`config.mk`:
```
export PLATFORM = asap7
export DESIGN_NAME = uart_cmd_controller
export DESIGN_NICKNAME = d
export VERILOG_FILES = /design/src/rtl/uart_cmd_controller.sv
export SDC_FILE = /design/constraint.sdc
export NUM_CORES = 1
export LEC_CHECK = 0
export CORE_ASPECT_RATIO = 1.4
export CORE_UTILIZATION = 30
export CORNER = BC
export CTS_CLUSTER_SIZE = 12
export DETAILED_ROUTE_END_ITERATION = 8
export DONT_BUFFER_PORTS = 1
export GPL_ROUTABILITY_DRIVEN = 1
export PLACE_DENSITY = 0.49
export SKIP_LAST_GASP = 1
export SYNTH_ARGS = -nofsm -noshare
export SYNTH_HDL_FRONTEND = slang
export SYNTH_SLANG_ARGS = --single-unit
```
`constraint.sdc`:
```
# times in ps, capacitances in fF
create_clock -name clk -period 350 [get_ports clk]
set_input_delay 70 -clock clk [delete_from_list [all_inputs] [get_ports clk]]
set_output_delay 70 -clock clk [all_outputs]
set_load 3 [all_outputs]
```
`src/rtl/uart_cmd_controller.sv`:
```
`default_nettype none
// ============================================================================
// Module   : uart_cmd_controller
// Purpose  : Byte-command front end that sits between a UART and a
//            computation core. Received bytes carry a 4-bit opcode (low
//            nibble) and a 4-bit payload (high nibble). LOAD shifts the
//            payload into operand register X, COMPUTE starts the core,
//            STATUS reports the sticky flags and CLEAR resets X and the
//            flags. Each command produces one reply byte.
// Ports    : clk       - single clock, posedge
//            rst_n     - asynchronous active-low reset
//            rx_valid  - one-cycle strobe for a received byte
//            rx_byte   - received byte {payload, opcode}
//            tx_ready  - transmitter accepts a byte this cycle
//            tx_valid  - reply byte available
//            tx_byte   - reply byte
//            core_ld   - core hold (1) / compute (0)
//            core_x    - operand register X
//            core_dn   - core result valid
//            core_y    - core result
// Config   : CTRL_WATCHDOG_EN - when defined, a compute that runs for
//            WDOG_CYCLES cycles without core_dn is abandoned with a
//            timeout reply and the sticky tmo flag is set.
// Revision : 1.0 - initial release
// ============================================================================
module uart_cmd_controller #(
    parameter int W           = 368,
    parameter int WDOG_CYCLES = 16777216
) (
    input  logic         clk,
    input  logic         rst_n,
    input  logic         rx_valid,
    input  logic [7:0]   rx_byte,
    input  logic         tx_ready,
    output logic         tx_valid,
    output logic [7:0]   tx_byte,
    output logic         core_ld,
    output logic [W-1:0] core_x,
    input  logic         core_dn,
    input  logic [W-1:0] core_y
);

    typedef enum logic [1:0] {
        IDLE = 2'd0,
        RUN  = 2'd1,
        SEND = 2'd2
    } state_t;

    localparam logic [3:0] c_op_load    = 4'h0;
    localparam logic [3:0] c_op_compute = 4'h2;
    localparam logic [3:0] c_op_status  = 4'h4;
    localparam logic [3:0] c_op_clear   = 4'h6;

    state_t         r_state;
    state_t         w_state_nxt;
    logic [W-1:0]   r_x;
    logic [W-1:0]   w_x_nxt;
    logic           r_ovr;
    logic           w_ovr_nxt;
    logic [7:0]     r_tx_byte;
    logic [7:0]     w_tx_byte_nxt;
    logic           r_core_ld;
    logic           w_tmo;

`ifdef CTRL_WATCHDOG_EN
    localparam int              c_wdog_w    = $clog2(WDOG_CYCLES + 1);
    localparam logic [c_wdog_w-1:0] c_wdog_last = c_wdog_w'(WDOG_CYCLES - 1);

    logic                r_tmo;
    logic                w_tmo_nxt;
    logic [c_wdog_w-1:0] r_wdog;
    logic [c_wdog_w-1:0] w_wdog_nxt;

    assign w_tmo = r_tmo;
`else
    assign w_tmo = 1'b0;
`endif

    // ------------------------------------------------------------------
    // State and datapath registers
    // ------------------------------------------------------------------
    always_ff @(posedge clk or negedge rst_n) begin
        if (!rst_n) begin
            r_state   <= IDLE;
            r_x       <= '0;
            r_ovr     <= 1'b0;
            r_tx_byte <= 8'h00;
            r_core_ld <= 1'b1;
        end else begin
            r_state   <= w_state_nxt;
            r_x       <= w_x_nxt;
            r_ovr     <= w_ovr_nxt;
            r_tx_byte <= w_tx_byte_nxt;
            // The core computes exactly while the controller sits in RUN.
            r_core_ld <= (w_state_nxt != RUN);
        end
    end

`ifdef CTRL_WATCHDOG_EN
    always_ff @(posedge clk or negedge rst_n) begin
        if (!rst_n) begin
            r_tmo  <= 1'b0;
            r_wdog <= '0;
        end else begin
            r_tmo  <= w_tmo_nxt;
            r_wdog <= w_wdog_nxt;
        end
    end
`endif

    // ------------------------------------------------------------------
    // Next-state / datapath logic
    // ------------------------------------------------------------------
    always_comb begin
        w_state_nxt   = r_state;
        w_x_nxt       = r_x;
        w_ovr_nxt     = r_ovr;
        w_tx_byte_nxt = r_tx_byte;
`ifdef CTRL_WATCHDOG_EN
        w_tmo_nxt     = r_tmo;
        w_wdog_nxt    = r_wdog;
`endif
        case (r_state)
            IDLE: begin
                if (rx_valid) begin
                    w_state_nxt = SEND;
                    case (rx_byte[3:0])
                        c_op_load: begin
                            // First nibble sent ends up at X[3:0] after W/4 loads.
                            w_x_nxt       = {rx_byte[7:4], r_x[W-1:4]};
                            w_tx_byte_nxt = {r_x[3:0], 4'h1};
                        end
                        c_op_compute: begin
                            w_state_nxt = RUN;
`ifdef CTRL_WATCHDOG_EN
                            w_wdog_nxt  = '0;
`endif
                        end
                        c_op_status: begin
                            w_tx_byte_nxt = {r_ovr, w_tmo, 2'b00, 4'h5};
                        end
                        c_op_clear: begin
                            w_x_nxt       = '0;
                            w_ovr_nxt     = 1'b0;
`ifdef CTRL_WATCHDOG_EN
                            w_tmo_nxt     = 1'b0;
`endif
                            w_tx_byte_nxt = 8'h07;
                        end
                        default: begin
                            w_tx_byte_nxt = 8'h0F;
                        end
                    endcase
                end
            end
            RUN: begin
                if (rx_valid) begin
                    w_ovr_nxt = 1'b1;
                end
                // A result arriving on the watchdog's last cycle still wins.
                if (core_dn) begin
                    w_x_nxt       = core_y;
                    w_tx_byte_nxt = 8'h03;
                    w_state_nxt   = SEND;
`ifdef CTRL_WATCHDOG_EN
                end else if (r_wdog == c_wdog_last) begin
                    w_tmo_nxt     = 1'b1;
                    w_tx_byte_nxt = 8'h0E;
                    w_state_nxt   = SEND;
                end else begin
                    w_wdog_nxt    = r_wdog + 1'b1;
`endif
                end
            end
            SEND: begin
                if (rx_valid) begin
                    w_ovr_nxt = 1'b1;
                end
                if (tx_ready) begin
                    w_state_nxt = IDLE;
                end
            end
            default: begin
                w_state_nxt = IDLE;
            end
        endcase
    end

    assign tx_valid = (r_state == SEND);
    assign tx_byte  = r_tx_byte;
    assign core_ld  = r_core_ld;
    assign core_x   = r_x;

endmodule
`default_nettype wire

```
==> results of run 1 <==
## worst max-delay path: cells and delay by family, from the launching register on
family | cells | cell delay (ps)
buffers and inverters | 2 | 49
and+or+nand+nor | 1 | 35
DFF | 1 | 56
## layout make-up
class / count / share of cell area, %
multi-input cells: 1151 / 36.3
clock buffers: 37 / 3.44
repair buffers: 52 / 2.23
flip-flops and latches: 380 / 44.5
clock inverters: 3 / 0.113
tie cells: 380 / 5.14
well taps: 343 / 3.09
inverters: 380 / 5.15
## where the power goes
group | switching (uW) | internal, uW
Combinational | 2400 | 1800
Clock | 653 | 905
Sequential | 226 | 2830
## cells in the mapped netlist
cell type    count  area [sq um]
BUFx4f           3         0.350
XNOR2x1          1         0.175
NAND2x1          8         0.700
NOR2x2           1         0.146
TIEHIx1          1        0.0437
OR5x1            1         0.117
OR4x1            1         0.102
BUFx6f           1         0.146
NOR2x1           4         0.350
OA21x2         370          37.8
NAND3x1          1         0.160
INVx1          380          16.6
OAI21x1          2         0.233
AND3x1           3         0.262
OR3x1          377          33.0
AND2x2           3         0.262
BUFx3           70          6.12
AOI21x1          2         0.233
AND4x1           3         0.306
BUFx2          173          12.6
NOR3x1           1         0.160
AO32x1         368          42.9
DFFASRHQNx1    380           144
AOI22x1          1         0.146
AO21x1           4         0.350
## logic make-up after synthesis
logic type	synth area share, %
compound gates	27.5
buf+inv	12.1
simple gates	12.0
flops	48.5
xor+xnor	0.0588
other cells	0.0147
## registers in the layout, indices dropped and copies added, names as in the netlist
| register | flops |
|---|---|
| core_ld | 1 |
| core_x | 368 |
| r_ovr | 1 |
| r_state | 2 |
| tx_byte | 8 |
## cells in the final DEF (no fill, tap or decap), drive strengths merged
| cell type | n |
|---|---|
| AND3 | 3 |
| AOI21 | 2 |
| OR4 | 1 |
| INV | 383 |
| OAI21 | 2 |
| NAND2 | 8 |
| AO21 | 4 |
| OR5 | 1 |
| OA21 | 370 |
| NOR3 | 1 |
| TIEHI | 380 |
| NOR2 | 5 |
| DFFASRHQN | 380 |
| OR3 | 377 |
| AND2 | 3 |
| XNOR2 | 1 |
| BUF | 89 |
| AOI22 | 1 |
| NAND3 | 1 |
| AND4 | 3 |
| AO32 | 368 |
## per-stage QoR
stage	util, %	power [uW]	worst slack [ps]	hold slack, ps	cell area (sq um)
after floorplan	-	6750	125	41.7	314
after global placement	31.6	7250	82.0	45.3	311
after detailed placement	31.6	7270	76.3	44.7	311
after CTS	32.8	8850	38.4	2.85	323
after global routing	32.9	9100	25.3	3.27	324
final	32.9	8820	36.2	5.66	324
## worst max path at each step
stage                          start  cells past startpoint           to
after floorplan           rx_byte[2]                      8    core_x[3]
after global routing      r_state[0]                      3     tx_valid
final                     r_state[0]                      3     tx_valid
after detailed placement  rx_byte[0]                      5  core_x[154]
after CTS                 r_state[0]                      3     tx_valid
after global placement    rx_byte[0]                      5  core_x[167]
## layer usage
metal	part of all wire [%]	global-route usage (%)	wire, um
M6	0.030	0	3
M3	43	18.0	4320
M7	0	0	0
M2	32	21.3	3160
M5	5.8	3.25	582
M4	19	7.25	1910
==> reports/qor.txt, run 1 <==
CP peak stage delay: 56 ps
DRT iter0 DRCs: 976
initial core utilization: 30.3%
TritonCTS Buffers: 37
IO Pins: 759
skew final: 5.69 ps
worst-path fanout max: 157
kind of critical path: flip-flop to output port
Slew Viols, Final: 0
CTS Buffer Depth: 3
Congestion Overflow GR: 0
Reg area: 144 sq um
worst reg2reg path depth: 5
largest net degree at the start of global routing: 158
Pleak: 0.155 uW
fin cells: 2726
RSZ-0062 raised after global routing: no
H-tree levels: 2
# fillers: 4560
Peak VDD IR: 7.71 mV
R2R Setup Slk: 48 ps
slowest CP cell: DFFASRHQNx1
global-route wire length before repair: 14.0 mm
root buf cell: BUFx8
input/output buffers: 0
Ys Warns: 1
worst skew pair latency: 71 ps
Area Growth Syn to Fin: 8.82%
CP Capture Type: output port
footprint of the multi-input gates: 118 sq um
placed cells: 2679
FF-to-FF End: core_x[167]
Seq/Total Area, Yosys: 48.5%
Rel. slew slack: 4.90%
post-layout min period: 314 ps
syn_area_per_cell: 0.138 sq um
crit path cell chain: INVx3 > BUFx6f > NOR2x1
worst min path class: input pin to asynchronous set/reset pin
Least-Margin Pin Slew: 304 ps
Hold Buf Count CTS: 4
vias in the first global route: 20600
Die Span Y: 39.2 um
Routed WL per cell: 3.66 um
die area: 0.00112 sq mm
Arrival @ worst endpoint: 244 ps
vias: 24000
CP Launch Type: flip-flop
dpl hpwl: 6.84 mm
Die X-Extent: 28.6 um
row cnt: 137
# diodes: 0
Max Freq: 3190 MHz
CTS clock-pin slew for the worst setup and hold paths: 10 ps
Synth cell types: 25
TritonCTS clock tree: done
final setup violation count: 0
synthesized cell area: 297 sq um
Final Cycle Share: 89.7%
DR DRC count: 0
Final nets: 2763
CP Data Required Time: 280 ps
Initial DRT Pass Iterations: 4
flops & latches, synth: 380
max_cap viols: 0
Post-CTS Setup Bufs: 0
routed wire length: 9.98 mm
CTS sink count: 380
endpoints failing hold: 0
core box area: 983 sq um
via/cell ratio: 8.79
gr usage total: 10.0%
post-route setup TNS: 0 ps
Cell Pwr Density: 27300 mW/mm^2
Cells after Synth: 2159
Final Wtd Congestion: 0.585
status: finished clean
worst r2r src: r_state[0]
share of layout cells above drive strength 1: 19.7%
antenna-violating nets left: 0
Note: power is estimated with default switching activity, not from simulation.
==> run 2, diff against run 1 <==
--- a/config.mk
+++ b/config.mk
@@ -13,6 +13,7 @@
 export DONT_BUFFER_PORTS = 1
 export GPL_ROUTABILITY_DRIVEN = 1
 export PLACE_DENSITY = 0.49
+export REMOVE_ABC_BUFFERS = 1
 export SKIP_LAST_GASP = 1
 export SYNTH_ARGS = -nofsm -noshare
 export SYNTH_HDL_FRONTEND = slang
==> run 2 against run 1 <==
Register-to-register slack worse by 20 ps. Sequential power about the same. Critical endpoint unchanged. Design area about the same. Flip-flop and latch count unchanged. First-iteration DRC count up 4.2%. Hold slack better by 1.7 ps. Wire length down 0.25%. Maximum frequency down 3.1%.
==> reports/qor.txt, run 2 (same netlist as run 1, synthesis figures left out) <==
dpl hpwl: 6.86 mm
worst r2r src: r_state[1]
Peak VDD IR: 7.99 mV
Routed WL per cell: 3.64 um
vias: 24000
DRT iter0 DRCs: 1017
Final Wtd Congestion: 0.584
via/cell ratio: 8.76
root buf cell: BUFx8
Cell Pwr Density: 27100 mW/mm^2
CTS Buffer Depth: 3
Power, Total: 8790 uW
gr usage total: 10.0%
die area: 0.00112 sq mm
Initial DRT Pass Iterations: 5
TritonCTS clock tree: done
Least-Margin Pin Slew: 311 ps
worst hold slack: 7.33 ps
Final nets: 2776
Final Cycle Share: 92.5%
Comb pwr share: 47.7%
Area Growth Syn to Fin: 8.89%
Slew Viols, Final: 0
antenna-violating nets left: 0
CTS sink count: 380
kind of critical path: flip-flop to output port
Arrival @ worst endpoint: 254 ps
internal power: 5530 uW
RSZ-0062 raised after global routing: no
Congestion Overflow GR: 0
TritonCTS Buffers: 37
CTS clock-pin slew for the worst setup and hold paths: 9 ps
CP Capture Type: output port
max_cap viols: 0
switch share: 37.0%
status: finished clean
routed wire length: 9.96 mm
worst-path fanout max: 58
initial core utilization: 30.3%
Die Span Y: 39.2 um
pre-CTS WS: 76.7 ps
share of layout cells above drive strength 1: 20.1%
worst skew pair latency: 74 ps
post-layout min period: 324 ps
DR DRC count: 0
H-tree levels: 2
input/output buffers: 0
Max Freq: 3090 MHz
largest net degree at the start of global routing: 134
row cnt: 137
Rel. slew slack: 2.92%
final setup violation count: 0
vias in the first global route: 20500
# diodes: 0
crit path from: r_state[0]
skew final: 7.95 ps
Largest register FFs: 368
CP Data Required Time: 280 ps
Die X-Extent: 28.6 um
Reg power frac: 34.8%
Clk network pwr share: 17.5%
worst setup margin: 26.1 ps
P_sw: 3250 uW
endpoints failing hold: 0
IO Pins: 759
highest-count cells in the layout ignoring fill and taps: DFFASRHQNx1, TIEHIx1, INVx1, OR3x1, OA21x2
Pleak: 0.154 uW
# fillers: 4555
CP Launch Type: flip-flop
core box area: 983 sq um
global-route wire length before repair: 13.9 mm
worst min path class: input pin to asynchronous set/reset pin
==> run 2: metrics by stage <==
stage	TNS [ps]	cell area [sq um]	utilization [%]	cells
final	0	324	32.9	2737
after global routing	0	324	32.9	2737
after CTS	0	323	32.9	2734
after detailed placement	0	311	31.7	2692
after global placement	0	311	31.7	2692
after floorplan	-762141	295	-	2291
==> run 2: per-layer routing <==
metal	vias up	GRT usage [%]	wire [um]
M7	-	0	2
M6	2	0	4
M5	12	3.96	716
M4	499	7.07	1880
M3	2594	18.2	4320
M2	13100	20.7	3030
M1	7813	-	-
==> run 2: cell type report <==
type	count	area (sq um)	share of cell area (%)
Clock buffer	37	11.1	3.44
Clock inverter	1	0.0729	0.0225
Inverter	380	16.7	5.14
Multi-Input combinational cell	1151	118	36.3
Sequential cell	380	144	44.5
Tap cell	343	10.0	3.09
Tie cell	380	16.6	5.13
Timing Repair Buffer	65	7.64	2.36
==> run 2: worst max-delay path, cell delays in order, from the launching register on <==
cell         delay (ps)
DFFASRHQNx1          56
INVx3                31
BUFx3                35
NOR2x2               24
==> run 2: path summary, 6_finish.rpt <==
kind                       slack [ps]  cells past startpoint     endpoint
max                                26                      3     tx_valid
min                                 7                      2   core_x[76]
max reg2reg                        28                      4  core_x[199]
min reg2reg                        44                      1        r_ovr
max in group asynchronous         199                      2  core_x[199]
min in group clk                    8                      2   r_state[0]
==> run 2: what timing repair did <==
item                                    4_1_cts  5_1_grt
endpoints found under the hold margin       124        2
hold buffers                                  4        1
setup buffers                                 0        1
endpoints found under the setup margin        0        1
==> run 2: power by group through the flow <==
stage / Clock [uW] / Sequential (uW) / Combinational (uW)
3_3_place_gp: 0 / 3090 / 4140
6_report: 1540 / 3060 / 4190
2_1_floorplan: 0 / 3130 / 3660
4_1_cts: 1560 / 3060 / 4190
5_1_grt: 1620 / 3090 / 4370
3_5_place_dp: 0 / 3090 / 4160
==> run 3, diff against run 2 <==
==> constraint.sdc (replaced) <==
# times in ps, capacitances in fF
create_clock -name clk -period 389 [get_ports clk]
set_input_delay 77.8 -clock clk [delete_from_list [all_inputs] [get_ports clk]]
set_output_delay 77.8 -clock clk [all_outputs]
set_load 3 [all_outputs]
==> run 3 against run 2 <==
Via count about the same. Register-to-register slack better by 66 ps. Flip-flop and latch count stayed put. Highest routed layer unchanged.
==> reports/qor.txt, run 3 (same netlist as run 1, synthesis figures left out) <==
root buf cell: BUFx8
final setup violation count: 0
placed instance area: 311 sq um
Final Wtd Congestion: 0.585
RSZ-0062 raised after global routing: no
vias in the first global route: 20600
busiest grt layer: M2
H-tree levels: 2
CP Capture Type: output port
via/cell ratio: 8.77
Final Cell Area: 324 sq um
# fillers: 4604
antenna-violating nets left: 0
post-route setup TNS: 0 ps
dpl hpwl: 6.91 mm
post-layout min period: 343 ps
Peak VDD IR: 6.84 mV
Final Cycle Share: 88.1%
Initial DRT Pass Iterations: 5
IO Pins: 759
global routing usage on M2: 20.3%
TritonCTS Buffers: 37
core box area: 983 sq um
CTS clock-pin slew for the worst setup and hold paths: 9 ps
CTS sink count: 380
share of layout cells above drive strength 1: 19.9%
Cell Pwr Density: 24400 mW/mm^2
max_cap viols: 0
die area: 0.00112 sq mm
M3 Usage GRT: 18.5%
status: finished clean
Max Freq: 2920 MHz
highest-count cells in the layout ignoring fill and taps: DFFASRHQNx1, TIEHIx1, INVx1, OR3x1, OA21x2
Largest register FFs: 368
DRT iter0 DRCs: 837
footprint of the multi-input gates: 118 sq um
CTS Buffer Depth: 3
input/output buffers: 0
M4 usage: 6.58%
Pleak: 0.155 uW
wire length on M3: 4.38 mm
vias: 24000
Congestion Overflow GR: 0
Area Growth Syn to Fin: 8.85%
global-route wire length before repair: 13.9 mm
endpoints failing hold: 0
skew final: 5.58 ps
CP Data Required Time: 311 ps
worst min path class: input pin to asynchronous set/reset pin
Least-Margin Pin Slew: 249 ps
# diodes: 0
Rel. slew slack: 22.1%
CP Launch Type: flip-flop
routed wire length: 9.93 mm
Routed WL per cell: 3.63 um
Arrival @ worst endpoint: 265 ps
M4 WL post-DR: 1.78 mm
fin util: 32.9%
Slew Viols, Final: 0
Final nets: 2773
Post-CTS Setup Bufs: 0
Die X-Extent: 28.6 um
wire length on M2: 3.04 mm
gr usage total: 9.95%
row cnt: 137
worst-path fanout max: 85
DR DRC count: 0
initial core utilization: 30.3%
TritonCTS clock tree: done
largest net degree at the start of global routing: 134
Die Span Y: 39.2 um
kind of critical path: flip-flop to output port
worst skew pair latency: 70 ps
Reg area: 144 sq um
run 3: area by class of cell:
| type | count | area share [%] |
|---|---|---|
| Clock buffer | 37 | 3.44 |
| Clock inverter | 1 | 0.0225 |
| Inverter | 380 | 5.15 |
| Multi-Input combinational cell | 1151 | 36.3 |
| Sequential cell | 380 | 44.5 |
| Tap cell | 343 | 3.09 |
| Tie cell | 380 | 5.14 |
| Timing Repair Buffer | 62 | 2.34 |
run 3: metal layers:
metal  vias up  part of all wire, %
M6           2                0.030
M5           6                  7.2
M3        2666                   44
M2       13000                   31
M4         485                   18
M1        7807                    -
M7           -                0.010
run 3: through the flow:
stage / total power (uW) / instances / hold slack [ps] / worst slack [ps]
CTS: 7940 / 2731 / 5.68 / 63.1
global route: 8160 / 2734 / 8.21 / 43.0
floorplan: 6110 / 2291 / 41.7 / -2002
global placement: 6520 / 2690 / 43.6 / 102
detailed placement: 6540 / 2690 / 45.0 / 103
finish: 7910 / 2734 / 13.5 / 46.3
run 3: repair_timing:
item,4_1_cts,5_1_grt
hold buffers,3,0
hold endpoints to repair,122,0
endpoints found under the setup margin,0,0
run 3: critical path, cell delays in order (launching register included):
cell	delay, ps
DFFASRHQNx1	56
INVx3	20
BUFx6f	19
NOR2x1	38
run 3: report_power, final:
group	leakage, uW	internal (uW)	switching (uW)
combinational	0.0965	1620	2150
clock	0.0112	806	576
sequential	0.0469	2550	204
total	0.155	4970	2930
run 3: worst paths after layout:
| check | end | depth (start not counted) | slack (ps) | start |
|---|---|---|---|---|
| min in group clk | r_state[1] | 2 | 14 | tx_ready |
| worst max register to register | core_x[66] | 5 | 94 | r_state[1] |
| worst max-delay path | tx_valid | 3 | 46 | r_state[0] |
| worst min-delay path | core_x[76] | 1 | 14 | rst_n |
| worst min register to register | r_ovr | 1 | 45 | r_ovr |
| max in group asynchronous | core_x[304] | 2 | 241 | rst_n |
